### src/rtl/decode_sequencer_pkg.sv
// rtl/decode_sequencer_pkg.sv - shared state types and SRAM owner encoding
//
// Contents:
//   seq_state_type : top-level load/decode/display sequencer states
//   M1_state_type  : milestone-1 worker states (used by the M1 worker)
//   OWNER_*        : SRAM owner codes driven on owner_o
//   owner_of()     : SRAM owner implied by a sequencer state
package decode_sequencer_pkg;

    typedef enum logic [2:0] {
        S_SEQ_IDLE,
        S_SEQ_UART,
        S_SEQ_GAP,
        S_SEQ_M2,
        S_SEQ_M1,
        S_SEQ_VGA
    } seq_state_type;

    typedef enum logic [2:0] {
        S_M1_IDLE,
        S_M1_LEAD_IN,
        S_M1_COMMON,
        S_M1_LEAD_OUT
    } M1_state_type;

    localparam logic [1:0] OWNER_VGA  = 2'd0;
    localparam logic [1:0] OWNER_UART = 2'd1;
    localparam logic [1:0] OWNER_M2   = 2'd2;
    localparam logic [1:0] OWNER_M1   = 2'd3;

    // GAP has no owner of its own; the caller keeps the previous one.
    function automatic logic [1:0] owner_of(input seq_state_type s);
        case (s)
            S_SEQ_UART: owner_of = OWNER_UART;
            S_SEQ_M2:   owner_of = OWNER_M2;
            S_SEQ_M1:   owner_of = OWNER_M1;
            default:    owner_of = OWNER_VGA;
        endcase
    endfunction

endpackage

### src/rtl/decode_sequencer_sram_client_mux.sv
// rtl/decode_sequencer_sram_client_mux.sv - combinational four-client SRAM port mux
//
// Ports:
//   owner                     : selected client (OWNER_* encoding)
//   vga_addr                  : VGA read address (VGA never writes)
//   uart_/m2_/m1_ addr,wdata,we_n : write-capable client requests
//   sram_addr/sram_wdata/sram_we_n : muxed SRAM port
module sram_client_mux
    import decode_sequencer_pkg::*;
(
    input  logic [1:0]  owner,
    input  logic [17:0] vga_addr,
    input  logic [17:0] uart_addr,
    input  logic [15:0] uart_wdata,
    input  logic        uart_we_n,
    input  logic [17:0] m2_addr,
    input  logic [15:0] m2_wdata,
    input  logic        m2_we_n,
    input  logic [17:0] m1_addr,
    input  logic [15:0] m1_wdata,
    input  logic        m1_we_n,
    output logic [17:0] sram_addr,
    output logic [15:0] sram_wdata,
    output logic        sram_we_n
);

    always_comb begin
        sram_addr  = vga_addr;
        sram_wdata = 16'd0;
        sram_we_n  = 1'b1;
        case (owner)
            OWNER_UART: begin
                sram_addr  = uart_addr;
                sram_wdata = uart_wdata;
                sram_we_n  = uart_we_n;
            end
            OWNER_M2: begin
                sram_addr  = m2_addr;
                sram_wdata = m2_wdata;
                sram_we_n  = m2_we_n;
            end
            OWNER_M1: begin
                sram_addr  = m1_addr;
                sram_wdata = m1_wdata;
                sram_we_n  = m1_we_n;
            end
            default: begin
                sram_addr  = vga_addr;
                sram_wdata = 16'd0;
                sram_we_n  = 1'b1;
            end
        endcase
    end

endmodule

### src/rtl/decode_sequencer.sv
// rtl/decode_sequencer.sv - UART -> M2 -> M1 -> VGA sequencer with watchdog and SRAM arbitration
//
// Ports:
//   CLOCK_50_I, resetn            : clock, asynchronous active-low reset
//   start_i, skip_m2_i            : sequence request, M2 bypass (sampled at start)
//   uart_done_i/M2_done_i/M1_done_i : level completion flags from workers
//   *_addr_i/*_wdata_i/*_we_n_i   : per-client SRAM requests
//   uart_enable_o, M2_start_o, M1_start_o : worker controls
//   SRAM_address_o/SRAM_write_data_o/SRAM_we_n_o : muxed SRAM port
//   owner_o, busy_o, error_o      : status (error_o is the sticky watchdog flag)
module decode_sequencer
    import decode_sequencer_pkg::*;
#(
    parameter logic [25:0] TIMEOUT_CYCLES = 26'd50_000_000,
    parameter logic [25:0] GUARD_CYCLES   = 26'd2
)
(
    input  logic        CLOCK_50_I,
    input  logic        resetn,
    input  logic        start_i,
    input  logic        skip_m2_i,
    input  logic        uart_done_i,
    input  logic        M2_done_i,
    input  logic        M1_done_i,
    input  logic [17:0] uart_addr_i,
    input  logic [17:0] m2_addr_i,
    input  logic [17:0] m1_addr_i,
    input  logic [17:0] vga_addr_i,
    input  logic [15:0] uart_wdata_i,
    input  logic [15:0] m2_wdata_i,
    input  logic [15:0] m1_wdata_i,
    input  logic        uart_we_n_i,
    input  logic        m2_we_n_i,
    input  logic        m1_we_n_i,
    output logic        uart_enable_o,
    output logic        M2_start_o,
    output logic        M1_start_o,
    output logic [17:0] SRAM_address_o,
    output logic [15:0] SRAM_write_data_o,
    output logic        SRAM_we_n_o,
    output logic [1:0]  owner_o,
    output logic        busy_o,
    output logic        error_o
);

    seq_state_type state, state_d;
    seq_state_type next_worker, next_worker_d;
    logic [25:0]   phase_cnt;
    logic          skip_m2, skip_m2_d;
    logic          error_d;
    logic [1:0]    owner_d;
    logic          timeout;
    logic          guard_open;
    logic          mux_we_n;

    assign timeout    = (phase_cnt == TIMEOUT_CYCLES - 26'd1);
    // Workers may still show done from the previous run for a few cycles.
    assign guard_open = (phase_cnt >= GUARD_CYCLES);

    always_comb begin
        state_d       = state;
        next_worker_d = next_worker;
        skip_m2_d     = skip_m2;
        error_d       = error_o;
        owner_d       = owner_o;
        case (state)
            S_SEQ_IDLE, S_SEQ_VGA: begin
                if (start_i) begin
                    state_d   = S_SEQ_UART;
                    skip_m2_d = skip_m2_i;
                    error_d   = 1'b0;
                end
            end
            // Done is checked before timeout so a completion on the last
            // allowed cycle still counts.
            S_SEQ_UART: begin
                if (uart_done_i) begin
                    state_d       = S_SEQ_GAP;
                    next_worker_d = skip_m2 ? S_SEQ_M1 : S_SEQ_M2;
                end else if (timeout) begin
                    state_d = S_SEQ_IDLE;
                    error_d = 1'b1;
                end
            end
            S_SEQ_GAP: state_d = next_worker;
            S_SEQ_M2: begin
                if (M2_done_i && guard_open) begin
                    state_d       = S_SEQ_GAP;
                    next_worker_d = S_SEQ_M1;
                end else if (timeout) begin
                    state_d = S_SEQ_IDLE;
                    error_d = 1'b1;
                end
            end
            S_SEQ_M1: begin
                if (M1_done_i && guard_open) begin
                    state_d       = S_SEQ_GAP;
                    next_worker_d = S_SEQ_VGA;
                end else if (timeout) begin
                    state_d = S_SEQ_IDLE;
                    error_d = 1'b1;
                end
            end
            default: state_d = S_SEQ_IDLE;
        endcase
        // Through GAP the outgoing owner keeps the bus so the address is stable.
        if (state_d != S_SEQ_GAP)
            owner_d = owner_of(state_d);
    end

    always_ff @(posedge CLOCK_50_I or negedge resetn) begin
        if (!resetn) begin
            state       <= S_SEQ_IDLE;
            next_worker <= S_SEQ_IDLE;
            phase_cnt   <= 26'd0;
            skip_m2     <= 1'b0;
            error_o     <= 1'b0;
            owner_o     <= OWNER_VGA;
        end else begin
            state       <= state_d;
            next_worker <= next_worker_d;
            skip_m2     <= skip_m2_d;
            error_o     <= error_d;
            owner_o     <= owner_d;
            if (state_d != state)
                phase_cnt <= 26'd0;
            else if (state == S_SEQ_UART || state == S_SEQ_M2 || state == S_SEQ_M1)
                phase_cnt <= phase_cnt + 26'd1;
        end
    end

    // Start pulses mark a worker's first cycle; a timed-out phase goes to
    // IDLE, so no pulse follows an abort.
    assign uart_enable_o = (state == S_SEQ_UART);
    assign M2_start_o    = (state == S_SEQ_M2) && (phase_cnt == 26'd0);
    assign M1_start_o    = (state == S_SEQ_M1) && (phase_cnt == 26'd0);
    assign busy_o        = (state != S_SEQ_IDLE) && (state != S_SEQ_VGA);

    sram_client_mux u_mux (
        .owner      (owner_o),
        .vga_addr   (vga_addr_i),
        .uart_addr  (uart_addr_i),
        .uart_wdata (uart_wdata_i),
        .uart_we_n  (uart_we_n_i),
        .m2_addr    (m2_addr_i),
        .m2_wdata   (m2_wdata_i),
        .m2_we_n    (m2_we_n_i),
        .m1_addr    (m1_addr_i),
        .m1_wdata   (m1_wdata_i),
        .m1_we_n    (m1_we_n_i),
        .sram_addr  (SRAM_address_o),
        .sram_wdata (SRAM_write_data_o),
        .sram_we_n  (mux_we_n)
    );

    assign SRAM_we_n_o = mux_we_n | (state == S_SEQ_GAP) | ~resetn;

endmodule

### config.mk
export PLATFORM = ihp-sg13g2
export DESIGN_NAME = decode_sequencer
export DESIGN_NICKNAME = d
export VERILOG_FILES = /design/src/rtl/decode_sequencer_pkg.sv /design/src/rtl/decode_sequencer_sram_client_mux.sv /design/src/rtl/decode_sequencer.sv
export SDC_FILE = /design/constraint.sdc
export NUM_CORES = 1
export LEC_CHECK = 0
export ABC_CLOCK_PERIOD_IN_PS = 1370
export BUFFER_PORTS_ARGS = -buffer_cell sg13g2_buf_4
export CORE_ASPECT_RATIO = 0.7
export CORE_MARGIN = 30
export CORE_UTILIZATION = 45
export CTS_CLUSTER_SIZE = 7
export DETAILED_ROUTE_END_ITERATION = 8
export GPL_ROUTABILITY_DRIVEN = 0
export MAX_ROUTING_LAYER = Metal4
export PLACE_DENSITY = 0.83
export SLEW_MARGIN = 20
export SYNTH_ARGS = -nofsm -noshare
export SYNTH_HDL_FRONTEND = slang
export SYNTH_HIERARCHICAL = 1
export SYNTH_SLANG_ARGS = --single-unit
### constraint.sdc
create_clock -name CLOCK_50_I -period 1.37 [get_ports CLOCK_50_I]
set_input_delay 0.2055 -clock CLOCK_50_I [delete_from_list [all_inputs] [get_ports CLOCK_50_I]]
set_output_delay 0.2055 -clock CLOCK_50_I [all_outputs]
set_load 0.05 [all_outputs]
; ---- After elaboration in Yosys (flattened, before gate mapping)
; Cells that the tools add are included.
[op_classes]
eq_ne = 22
mux = 23
reduce_logical = 17
magnitude_cmp = 1
bitwise_logic = 3
n_addsub = 1
[op_table]
columns = op, count
row1 = case mux 18 bit (3 select lines), 1
row2 = 2-to-1 mux 26 bit, 2
row3 = case mux 16 bit (3 select lines), 1
row4 = 2-to-1 mux 3 bit, 9
row5 = adder 26 x 1 -> 26 bit (second input constant), 1
row6 = == test 26 bit (second input constant), 1
row7 = >= comparator 26 x 2 -> 1 bit (second input constant), 1
row8 = zero test 26 bit, 1
row9 = case mux 3 bit (5 select lines), 1
row10 = != test 2 bit (second input constant), 7
row11 = == test 3 x 2 -> 1 bit (second input constant), 3
row12 = == test 3 bit (second input constant), 3
row13 = case mux 3 bit (3 select lines), 1
row14 = == test 3 x 1 -> 1 bit (second input constant), 2
row15 = case mux 2 bit (3 select lines), 1
row16 = nonzero test 3 bit, 2
row17 = logical AND 1 bit, 5
row18 = 2-to-1 mux 1 bit, 5
row19 = AND reduction 5 bit, 1
row20 = == test 2 bit (second input constant), 2
row21 = case mux 1 bit (4 select lines), 1
row22 = AND reduction 4 bit, 1
row23 = nonzero test 4 bit, 1
row24 = zero test 3 bit, 1
row25 = 11 further kinds, 13
[word_totals]
input_bits = 130
regBits = 36
word_cells = 73
out_inout_bits = 42

; ---- Depth between registers and ports, before layout
; Gate-level depths: netlist of run 1.
[logic_depth]
ltp_word = 6
mapped_depth = 11
depth_no_buf = 7

; ---- Modules after synthesis
; Netlist of run 1, hierarchy kept.
[modules_own_cells]
columns = module, area_per_inst_um2, cells_per_inst, n_inst, seq_area_each_um2
row1 = decode_sequencer, 3928.1, 232, 1, 1763.6
row2 = sram_client_mux, 1738.2, 79, 1, 0.0

; ---- Least setup slack after synthesis of run 1
; No wires, ideal clock.
[synth_timing]
kind = register -> output
from = register phase_cnt[17]
to = output M1_start_o
path_stages_with_launch = 5
t_arrival_ps = 1389
required_ps = 1165
setup_slack_ps = -225
path_buffers = 0
path_cell_list = dfrbpq_1 > nor4_2 > nand4_1 > or2_1 > nor4_1
[synth_between]
elab_chain_cells = 2
[synth_rtl]
columns = element, line_no
row1 = "start, declared", decode_sequencer.sv:48  ; logic [25:0] phase_cnt;
row2 = "start signal, assigned", decode_sequencer.sv:128  ; phase_cnt <= phase_cnt + 26'd1;
row3 = zero test 26 bit, decode_sequencer.sv:136  ; assign M1_start_o = (state == S_SEQ_M1) && (phase_cnt == 26'd0);
row4 = logical AND 1 bit, decode_sequencer.sv:136
row5 = "end, declared", decode_sequencer.sv:37  ; output logic M1_start_o,
; No other way between the ends.

; ---- Final worst setup path of run 1
[layout_timing]
from = register phase_cnt[11]
to = output M2_start_o
[layout_between]
elab_chain_cells = 2
[layout_rtl]
columns = element, line_no
row1 = zero test 26 bit, decode_sequencer.sv:135  ; assign M2_start_o = (state == S_SEQ_M2) && (phase_cnt == 26'd0);
row2 = logical AND 1 bit, decode_sequencer.sv:135
row3 = "end, declared", decode_sequencer.sv:36  ; output logic M2_start_o,
; No other way between the ends.

==> key figures, run 1 <==
Yosys
  • Cell variety after synth: 32
  • Cells after Synth: a little over 300
  • Post-Syn Nets: approximately 440
  • Seq/Total Area, Yosys: 31.1%
  • Ys flop type: dfrbpq_1
  • Syn avg cell area: approximately 18 um2
  • Synth Register Bits: 36
  • Synth warn: 4
  • Syn Std Cell Area: roughly 5700 um2

Finish
  • Nets: 703
  • Synth-to-layout area growth: 58.3%
  • Cell area after layout: 8970 um2
  • Share of cells above drive strength 1: 45.9%
  • # diodes: 0
  • Post-layout util: around three quarters
  • Fill count: 481
  • Commonest non-fill, non-tap cell in the layout: buf_4
  • Commonest non-fill, non-tap cells in the layout: 185 x buf_4, 67 x buf_1, 37 x mux2_1

Global routing
  • Vias in the first global route: roughly 3600
  • Metal3 GRT Util: 11.8%
  • Overflow after GRT: 0
  • Metal4 Track Usage GR: less than 1%
  • Busiest grt layer: Metal2
  • Metal2 GRT Util: 25.3%
  • Pin count of the biggest net entering global routing: 9
  • Initial antenna violation count: 0
  • GRT Resource Usage Total: 12.5%
  • First-pass GRT wire length: around 29000 um

Route
  • Final wirelength: a little over 20000 um
  • Vias: 3421
  • Via-per-instance ratio: slightly below 6
  • Post-route ant nets: 0
  • Drt drc: 0
  • WL/cell: around 36 um
  • Initial DRC Count: ~240
  • DRT Pass-1 Iters: 4

Status
  • Violated checks: negative setup slack
  • Outcome: finished with violations

Critical path
  • Worst reg-to-reg path cell count: 10
  • Worst setup path startpoint: phase_cnt[11]
  • End point of the critical path: M2_start_o
  • Worst setup SP type: flop
  • Crit path largest cell delay: between 0.2 and 0.25 ns
  • Crit Path Class: reg2out
  • Most frequent cell on the critical path: nor4_2
  • CP max FO: 3
  • Slowest cell on crit path: nor4_2
  • Crit-path cells: nor4_2, buf_1, nand3_1, or2_1, buf_2, nor4_2, buf_8
  • Worst r2r src: phase_cnt[11]
  • Worst reg2reg endpoint: phase_cnt[9]
  • Reg-to-reg setup timing slack: -0.21 ns
  • Worst Path Arrival: roughly 1.4 ns
  • Critical Path Sink Type: output pin
  • CP required: 1.16 ns

Timing
  • Final worst path period share: 115%
  • Max-fanout violation count: 0
  • Slew @ Worst Pin: ~0.23 ns
  • WHS: 0.182 ns
  • Max_slew headroom: 90.9%
  • Max Clock Freq: 635 MHz
  • Setup WS post-layout: -0.206 ns
  • Setup violations, final: 33
  • Final hold viol count: 0
  • RSZ-0062 raised after global routing: yes
  • Tmin final: about 1.6 ns
  • Final clock skew: 0.0116 ns
  • Pins Over Slew Limit: 0

Die
  • Ports: approximately 170
  • Tap cells: 0
  • Die Height: 154 um
  • Chip Width: 194 um
  • Initial core utilization: ~47%
  • Die ar.: ~30000 um2
  • Rows: 24
  • CORE AREA: between 10000 and 15000 um2

Clock tree
  • CTS Sinks: 36
  • Number of CTS-inserted buffers: 9
  • Clock transition at path regs: approximately 0.050 ns
  • Clk buf depth: 2
  • Root Buffer: buf_4
  • TritonCTS clock tree: done
  • H-tree depth: 3
  • Latest clock arrival within the worst-skew pair: around 0.23 ns

Power and ir drop
  • Register share of total power: between 20 and 30%
  • NetSw: 2.62 mW
  • Leak pwr: a little under 300 nW
  • Clock power frac: 7.7%
  • Logic pwr share: between 60% and 70%
  • Internal: about 4.3 mW
  • Sw Share: 38.0%
  • VDD IR max: between 0.01 and 0.015 V
  • Power density cells: between 700 and 800 nW/um2

Placed design
  • # port buffers: ~170
  • Dpl hpwl: between 15000 and 20000 um
  • Placed Area: 8510 um2

Worst hold path
  • Path category of the worst min-delay check: in2reg

Run
  • MaxCap Viol Count: 0
power groups by stage:
stage	Combinational (mW)	Sequential, mW	Clock (mW)
after floorplan	3.02	1.73	0
after global placement	4.13	1.73	0
after detailed placement	4.21	1.73	0
after CTS	4.54	1.72	0.542
after global routing	4.83	1.74	0.583
final	4.64	1.72	0.534
worst min path at each step:
stage / start / endpoint / slack (ns) / cells past startpoint
2_1_floorplan: next_worker[0] / next_worker[0] / 0.28 / 2
3_5_place_dp: next_worker[0] / next_worker[0] / 0.32 / 2
4_1_cts: skip_m2_i / skip_m2 / 0.17 / 2
5_1_grt: resetn / phase_cnt[13] / 0.16 / 1
6_report: skip_m2_i / skip_m2 / 0.18 / 2
3_3_place_gp: next_worker[0] / next_worker[0] / 0.29 / 2
cell families after synthesis:
kind of cell,synth area share [%]
AND/OR/NAND/NOR,24.5
multiplexers,24.0
flip-flops,31.1
buffers and inverters,9.86
XOR/XNOR,6.92
AO/OA/AOI/OAI,3.68
synth_stat cells (7+ instances only):
library cell,count,area [um2]
xor2_1,8,116
mux4_1,18,686
nor3_1,12,109
nor2_2,21,229
inv_1,16,87.1
and2_1,20,181
mux2_1,37,671
nand4_1,8,87.1
dfrbpq_1,36,1760
xnor2_1,19,276
nor4_2,7,152
nor2_1,20,145
nand3_1,14,127
nand2_1,12,87.1
sequential cells by signal, summed over array words and instances (netlist names):
register	flops
phase_cnt	26
next_worker	3
state	3
owner_o	2
error_o	1
skip_m2	1
routing by layer:
layer	wire length, um	part of all wire, %	vias up
Metal1	-	-	1676
Metal2	12600	62	1624
Metal3	6980	34	121
Metal4	906	4.4	0
Metal5	0	0	-
stage by stage:
step           TNS [ns]  total power [mW]  worst slack, ns  instances
3_5_place_dp      -4.60              5.94           -0.195        552
5_1_grt           -8.60              7.15           -0.281        577
4_1_cts           -4.97              6.79           -0.179        577
2_1_floorplan     -1.07              4.75          -0.0629        311
3_3_place_gp      -2.48              5.86           -0.113        552
6_report          -5.84              6.90           -0.206        577
worst max-delay path, delay by kind of cell (launching register included):
family	cells	cell delay [ns]
simple gates	4	0.60
buf+inv	3	0.35
flops	1	0.19
layout make-up:
| type | count | area (um2) | area share, % |
|---|---|---|---|
| clock buffers | 11 | 145 | 1.62 |
| repair buffers | 269 | 3510 | 39.1 |
| multi-input cells | 241 | 3430 | 38.3 |
| clock inverters | 4 | 21.8 | 0.243 |
| inverters | 16 | 87.1 | 0.971 |
| flip-flops and latches | 36 | 1780 | 19.8 |
what timing repair did:
action | CTS | global route
gates resized for setup | 24 | 13
hold buffers | 0 | 0
setup endpoints to repair | 48 | 69
setup buffers | 12 | 3
pin swaps | 17 | 13
(Power assumes the default switching activity.)
==> run 2: changes to the inputs <==
--- a/config.mk
+++ b/config.mk
@@ -9,14 +9,13 @@
 export BUFFER_PORTS_ARGS = -buffer_cell sg13g2_buf_4
 export CORE_ASPECT_RATIO = 0.7
 export CORE_MARGIN = 30
-export CORE_UTILIZATION = 45
+export CORE_UTILIZATION = 44
 export CTS_CLUSTER_SIZE = 7
 export DETAILED_ROUTE_END_ITERATION = 8
 export GPL_ROUTABILITY_DRIVEN = 0
 export MAX_ROUTING_LAYER = Metal4
-export PLACE_DENSITY = 0.83
+export PLACE_DENSITY = 0.82
 export SLEW_MARGIN = 20
 export SYNTH_ARGS = -nofsm -noshare
 export SYNTH_HDL_FRONTEND = slang
-export SYNTH_HIERARCHICAL = 1
 export SYNTH_SLANG_ARGS = --single-unit
==> run 2 against run 1 <==
Effect of this change:
- the flow still finishes with violations (negative setup slack)
- count of clock-buffer cells in the layout decreased by 2
- worst setup slack better by 0.0012 ns
- critical path depth is 2 higher
- worst hold slack lost 0.012 ns
- sequential cell count did not move
- sequential share of layout area is essentially flat
- largest cell class unchanged
- wire length increased by 7.0%
- register-to-register slack hardly changed
- highest routed layer unchanged
- first-iteration DRC count rose by 13%
- utilization up 1.1 points
==> key figures, run 2 <==
Status
  • Outcome: finished with violations
  • Violated checks: negative setup slack

Yosys
  • Seq/Total Area, Yosys: 33.1% (+2.0 points)
  • Xor-xnor portion of the synthesized cell area: 7.08% (+0.17 points)
  • Compound-Gate Fraction of Synth Area: 8.74% (+5.1 points)
  • Cell variety after synth: 34 (+6.3%)
  • Synth Register Bits: 36 (unchanged)
  • Mux contribution to synthesized area: 19.3% (-4.6 points)
  • Simple-Gate Fraction of Synth Area: 23.5% (-0.93 points)
  • Syn avg cell area: 16.9 um2 (-7.4%)
  • Synth warn: 1 (-3)
  • Cell with the most instances after synthesis: dfrbpq_1
  • Top cells by count, synth: 36 x dfrbpq_1, 28 x and3_1, 28 x inv_1
  • Largest cells by area after synthesis: dfrbpq_1 33%, mux4_1 13%, and3_1 6.7%, mux2_1 6.5%, xnor2_1 5.4%
  • Syn Std Cell Area: 5330 um2 (-6.0%)
  • Yosys top cell area share: 33.1% (+2.0 points)
  • Cells after Synth: 316 (+1.6%)
  • Post-Syn Nets: 446 (+1.1%)
  • Ys flop type: dfrbpq_1
  • Main combinational cell family by area after synthesis: simple AND/OR/NAND/NOR gates
  • Dominant cell type by area after synthesis: dfrbpq_1

Clock tree
  • Clk buf depth: 2 (unchanged)
  • Root Buffer: buf_4
  • TritonCTS clock tree: done
  • Clock transition at path regs: 0.04 ns (about the same)
  • H-tree depth: 3 (unchanged)
  • Latest clock arrival within the worst-skew pair: 0.23 ns (about the same)
  • Number of CTS-inserted buffers: 9 (unchanged)
  • CTS Sinks: 36 (unchanged)
  • CTS hold repair buffers: 0 (unchanged)

Finish
  • Most flops, register: phase_cnt
  • Nets: 716 (+1.8%)
  • Synth-to-layout area growth: 67.7%
  • Share of cells above drive strength 1: 43.5% (-2.4 points)
  • Regs by FF count: phase_cnt (26), next_worker (3), state (3)
  • Post-layout util: 75.2% (+1.1 points)
  • Commonest non-fill, non-tap cell in the layout: buf_4
  • # diodes: 0 (unchanged)
  • Commonest non-fill, non-tap cells in the layout: 182 x buf_4, 76 x buf_1, 29 x dfrbpq_1
  • Number of flip-flops in the largest register: 26 (unchanged)
  • Non-filler instance count after layout: 588 (+1.9%)

Worst hold path
  • Path category of the worst min-delay check: in2reg
  • HP Start: skip_m2_i
  • Hold Path Depth: 2 (unchanged)
  • Hold Path Sink: skip_m2

Route
  • Via-per-instance ratio: 6.30 (+6.2%)
  • Final wirelength: 22000 um (+7.0%)
  • WL/cell: 37.4 um (+5.0%)
  • Initial DRC Count: 266 (+13%)
  • DRT Pass-1 Iters: 4 (unchanged)
  • Post-route ant nets: 0 (unchanged)
  • Vias: 3702 (+8.2%)
  • Drt drc: 0 (unchanged)

Die
  • Chip Width: 192 um (-1.3%)
  • Die ar.: 29100 um2 (-2.5%)
  • Rows: 24 (unchanged)
  • CORE AREA: 11900 um2 (-1.8%)
  • Ports: 172 (unchanged)
  • Die Height: 152 um (-1.2%)
  • Initial core utilization: 44.8% (-2.0 points)
  • Tap cells: 0 (unchanged)

Timing
  • Max_slew headroom: 90.2% (-0.72 points)
  • Final clock skew: 0.0115 ns (-0.000109 ns)
  • Final worst path period share: 115% (about the same)
  • RSZ-0062 raised after global routing: yes
  • Max Clock Freq: 635 MHz (about the same)
  • Final hold viol count: 0 (unchanged)
  • Setup violations, final: 31 (-6.1%)
  • WHS: 0.170 ns (-0.0115 ns)
  • Max-fanout violation count: 0 (unchanged)
  • Setup WS post-layout: -0.204 ns (+0.00123 ns)
  • Pins Over Slew Limit: 0 (unchanged)
  • Tmin final: 1.57 ns (-0.00123 ns)
  • Slew @ Worst Pin: 0.246 ns (+0.0181 ns)

Global routing
  • First-pass GRT wire length: 30900 um (+6.7%)
  • Overflow after GRT: 0 (unchanged)
  • GRT Resource Usage Total: 13.4% (+0.99 points)
  • Vias in the first global route: 3705 (+2.5%)
  • Pin count of the biggest net entering global routing: 9 (unchanged)
  • Initial antenna violation count: 0 (unchanged)

Critical path
  • Worst reg2reg endpoint: phase_cnt[6]
  • Critical Path Sink Type: flop
  • Worst reg-to-reg path cell count: 9 (-1)
  • Worst r2r src: phase_cnt[2]
  • CP required: 1.49 ns (+0.33 ns)
  • Crit Path Class: reg2reg
  • Reg-to-reg setup timing slack: -0.20 ns (about the same)
  • Worst setup path startpoint: phase_cnt[2]
  • CP max FO: 8 (+5)
  • Worst setup SP type: flop
  • Worst Path Arrival: 1.69 ns (+0.32 ns)

Power and ir drop
  • Leak pwr: 271 nW (-7.6%)
  • Power density cells: 733 nW/um2 (-4.8%)
  • Total power: 6.55 mW (-5.1%)
  • VDD IR max: 0.00840 V (-34%)

Run
  • MaxCap Viol Count: 0 (unchanged)

Placed design
  • Placed cells: 558 (+1.1%)
  • # port buffers: 171 (unchanged)
  • Place WS: -0.207 ns (-0.0114 ns)
  • Dpl hpwl: 18600 um (+5.2%)
[run 2: how the worst max path moves through the flow]
stage                                     to  slack, ns  cells after the start
after floorplan           SRAM_address_o[10]      -0.12                      3
after global placement         phase_cnt[24]      -0.11                     10
after detailed placement       phase_cnt[17]      -0.21                      8
after CTS                         M2_start_o      -0.17                      7
after global routing           phase_cnt[17]      -0.26                      9
final                           phase_cnt[6]      -0.20                      9
[run 2: cells by family after synthesis]
family          Yosys count
buf+inv                  54
mux                      37
xor+xnor                 26
simple gates            120
flops                    36
compound gates           43
[run 2: per-layer routing]
metal / share of wire (%) / GRT usage [%] / wire length, um / vias up
Metal2: 60 / 27.7 / 13200 / 1776
Metal5: 0 / - / 0 / -
Metal4: 5.3 / 0.494 / 1160 / 0
Metal3: 35 / 12.4 / 7650 / 177
Metal1: - / - / - / 1749
[run 2: through the flow]
step                      TNS (ns)  instance area, um2
final                        -5.60                8940
after floorplan              -3.42                5380
after global routing         -7.36                8940
after CTS                    -3.45                8770
after detailed placement     -5.44                8380
after global placement       -2.61                8380
[run 2: report_power, final]
part           switching [mW]  internal, mW
combinational            2.31          2.01
sequential             0.0797          1.63
clock                   0.268         0.250
[run 2: layout make-up]
type / count / area [um2]
clock buffer: 9 / 131
clock inverter: 4 / 21.8
fill: 511 / 2950
inverter: 28 / 172
multi-input combinational: 226 / 3230
sequential: 36 / 1780
timing repair buffer: 285 / 3610
[run 2: critical path, cell delays in order (launching register included)]
cell	delay, ns
dfrbpq_2	0.19
or4_1	0.22
nor4_2	0.14
buf_2	0.14
a21oi_1	0.14
a221oi_1	0.17
a221oi_1	0.14
buf_4	0.14
buf_8	0.10
and3_1	0.08
[run 2: repair_timing]
action,4_1_cts,5_1_grt
resized for setup,26,28
pin swaps,10,10
setup buffers,9,9
endpoints found under the setup margin,63,59
==> run 3: changes to the inputs <==
--- a/config.mk
+++ b/config.mk
@@ -8,7 +8,6 @@
 export ABC_CLOCK_PERIOD_IN_PS = 1370
 export BUFFER_PORTS_ARGS = -buffer_cell sg13g2_buf_4
 export CORE_ASPECT_RATIO = 0.7
-export CORE_MARGIN = 30
 export CORE_UTILIZATION = 44
 export CTS_CLUSTER_SIZE = 7
 export DETAILED_ROUTE_END_ITERATION = 8
==> run 3 against run 2 <==
Effect of this change:
- largest power group unchanged
- power is 0.85% lower
- critical path type unchanged
- design area grew 0.41%
- the run still ends with negative setup slack unresolved
- global-route usage grew 3.8 points
- sequential share of layout area down 0.10 points
- utilization increased by 3.6 points
- maximum frequency down 2.3%
- worst setup slack got worse by 0.036 ns
- non-clock buffer count unchanged
- combinational power is 2% lower
- clock power rose by 4.8%
- count of clock-buffer cells in the layout up 3
- first-iteration DRC count down 6.0%
==> key figures, run 3 (same netlist as run 2, synthesis figures left out) <==
Timing
  • Setup violations, final: 32 (+3.2%)
  • Setup TNS: -6.48 ns (-0.880 ns)
  • Final clock skew: 0.00509 ns (-0.00637 ns)
  • Setup WS post-layout: -0.241 ns (-0.0365 ns)
  • WHS: 0.173 ns (+0.00289 ns)
  • Final worst path period share: 118% (+2.7 points)
  • Final hold viol count: 0 (unchanged)
  • RSZ-0062 raised after global routing: yes
  • Pins Over Slew Limit: 0 (unchanged)
  • Max-fanout violation count: 0 (unchanged)
  • Max_slew headroom: 88.7% (-1.5 points)
  • Tmin final: 1.61 ns (+0.0365 ns)
  • Max Clock Freq: 621 MHz (-2.3%)
  • Slew @ Worst Pin: 0.284 ns (+0.0378 ns)

Critical path
  • Worst setup SP type: flop
  • CP max FO: 8 (unchanged)
  • Worst r2r src: phase_cnt[8]
  • Reg-to-reg setup timing slack: -0.24 ns (-0.04 ns)
  • CP required: 1.48 ns (about the same)
  • Worst Path Arrival: 1.72 ns (+0.03 ns)
  • Critical Path Sink Type: flop
  • Worst reg2reg endpoint: phase_cnt[12]
  • Worst reg-to-reg path cell count: 9 (unchanged)
  • Crit Path Class: reg2reg

Power and ir drop
  • Power density cells: 724 nW/um2 (-1.3%)
  • VDD IR max: 0.0167 V (+98%)
  • Leak pwr: 246 nW (-9.3%)

Placed design
  • Dpl hpwl: 16300 um (-13%)
  • # port buffers: 171 (unchanged)

Die
  • Tap cells: 0 (unchanged)
  • Die ar.: 21200 um2 (-27%)
  • Initial core utilization: 46.8% (+1.9 points)
  • CORE AREA: 11400 um2 (-4.2%)
  • Rows: 23 (-4.2%)
  • Die Height: 127 um (-16%)
  • Ports: 172 (unchanged)
  • Chip Width: 167 um (-13%)

Worst hold path
  • Path category of the worst min-delay check: in2reg
  • Hold Path Sink: skip_m2
  • HP Start: skip_m2_i
  • Hold Path Depth: 2 (unchanged)

Finish
  • Regs by FF count: phase_cnt (26), next_worker (3), state (3)
  • Number of flip-flops in the largest register: 26 (unchanged)
  • Share of cells above drive strength 1: 45.0% (+1.5 points)
  • Commonest non-fill, non-tap cell in the layout: buf_4
  • # diodes: 0 (unchanged)
  • Commonest non-fill, non-tap cells in the layout: 185 x buf_4, 71 x buf_1, 30 x dfrbpq_1
  • Synth-to-layout area growth: 68.4%
  • Most flops, register: phase_cnt
  • Fill count: 432 (-15%)
  • Nets: 716 (unchanged)
  • Post-layout util: 78.8% (+3.6 points)

Clock tree
  • Number of CTS-inserted buffers: 9 (unchanged)
  • TritonCTS clock tree: done
  • Latest clock arrival within the worst-skew pair: 0.23 ns (about the same)
  • Clock transition at path regs: 0.04 ns (about the same)
  • H-tree depth: 3 (unchanged)
  • CTS Sinks: 36 (unchanged)
  • Root Buffer: buf_4
  • Clk buf depth: 2 (unchanged)

Route
  • DRT Pass-1 Iters: 4 (unchanged)
  • Post-route ant nets: 0 (unchanged)
  • Vias: 3608 (-2.5%)
  • WL Metal3: 7580 um (-0.89%)
  • Via-per-instance ratio: 6.10 (-3.0%)
  • Drt drc: 0 (unchanged)
  • WL Metal4: 1100 um (-5.0%)
  • Initial DRC Count: 250 (-6.0%)
  • Metal2 WL: 11000 um (-16%)
  • WL/cell: 33.3 um (-11%)
  • Top Layer Used: Metal4
  • Final wirelength: 19700 um (-10%)

Status
  • Outcome: finished with violations
  • Violated checks: negative setup slack

Global routing
  • First-pass GRT wire length: 28300 um (-8.4%)
  • Vias in the first global route: 3681 (-0.65%)
  • GRT Resource Usage Total: 17.3% (+3.8 points)
  • Initial antenna violation count: 0 (unchanged)
  • Pin count of the biggest net entering global routing: 9 (unchanged)
  • Overflow after GRT: 0 (unchanged)

Run
  • MaxCap Viol Count: 0 (unchanged)
## run 3: cell count changes in the layout (fill, tap and decap cells not counted), sizes merged
cell / previous run / this run
buf: 294 / 297
## run 3: area by class of cell
class / count / area, um2 / area share (%)
inverters: 28 / 174 / 1.94
multi-input cells: 226 / 3230 / 36.0
clock buffers: 12 / 152 / 1.70
clock inverters: 4 / 21.8 / 0.243
flip-flops and latches: 36 / 1770 / 19.8
repair buffers: 285 / 3620 / 40.4
## run 3: repair_timing
action / 4_1_cts / 5_1_grt
hold buffers: 0 / 0
setup endpoints to repair: 57 / 60
pin swaps: 27 / 9
setup buffers: 7 / 12
gates resized for setup: 27 / 38
## run 3: metrics by stage
step | power, mW | worst slack (ns) | instance area (um2) | std cells
6_report | 6.49 | -0.241 | 8970 | 591
5_1_grt | 6.78 | -0.271 | 8970 | 591
4_1_cts | 6.29 | -0.167 | 8730 | 581
3_5_place_dp | 5.57 | -0.219 | 8360 | 558
3_3_place_gp | 5.48 | -0.104 | 8360 | 558
2_1_floorplan | 4.16 | -0.115 | 5380 | 316
## run 3: power by group
group | internal [mW] | switching (mW) | total, mW
Combinational | 1.98 | 2.26 | 4.23
Clock | 0.274 | 0.268 | 0.542
Sequential | 1.64 | 0.0822 | 1.72
## run 3: how the worst max path moves through the flow
stage | start | endpoint | depth (start not counted)
after global placement | phase_cnt[16] | phase_cnt[0] | 8
after floorplan | owner_o[1] | SRAM_address_o[10] | 3
after detailed placement | phase_cnt[8] | phase_cnt[7] | 10
final | phase_cnt[8] | phase_cnt[12] | 9
after CTS | phase_cnt[13] | M2_start_o | 6
after global routing | phase_cnt[8] | M2_start_o | 6
## run 3: critical path, stage by stage (launching register included)
cell and delay, ns:
dfrbpq_2 0.19, or4_1 0.27, nor4_2 0.19, buf_1 0.13, a21o_1 0.14, a21oi_2 0.07, o21ai_1 0.15, buf_8 0.14
buf_8 0.09, and3_1 0.12
## run 3: metal layers
layer   vias to the layer above  global-route usage [%]
Metal5                        -                       -
Metal4                        0                   0.714
Metal3                      148                    17.3
Metal2                     1712                    33.8
Metal1                     1748                       -
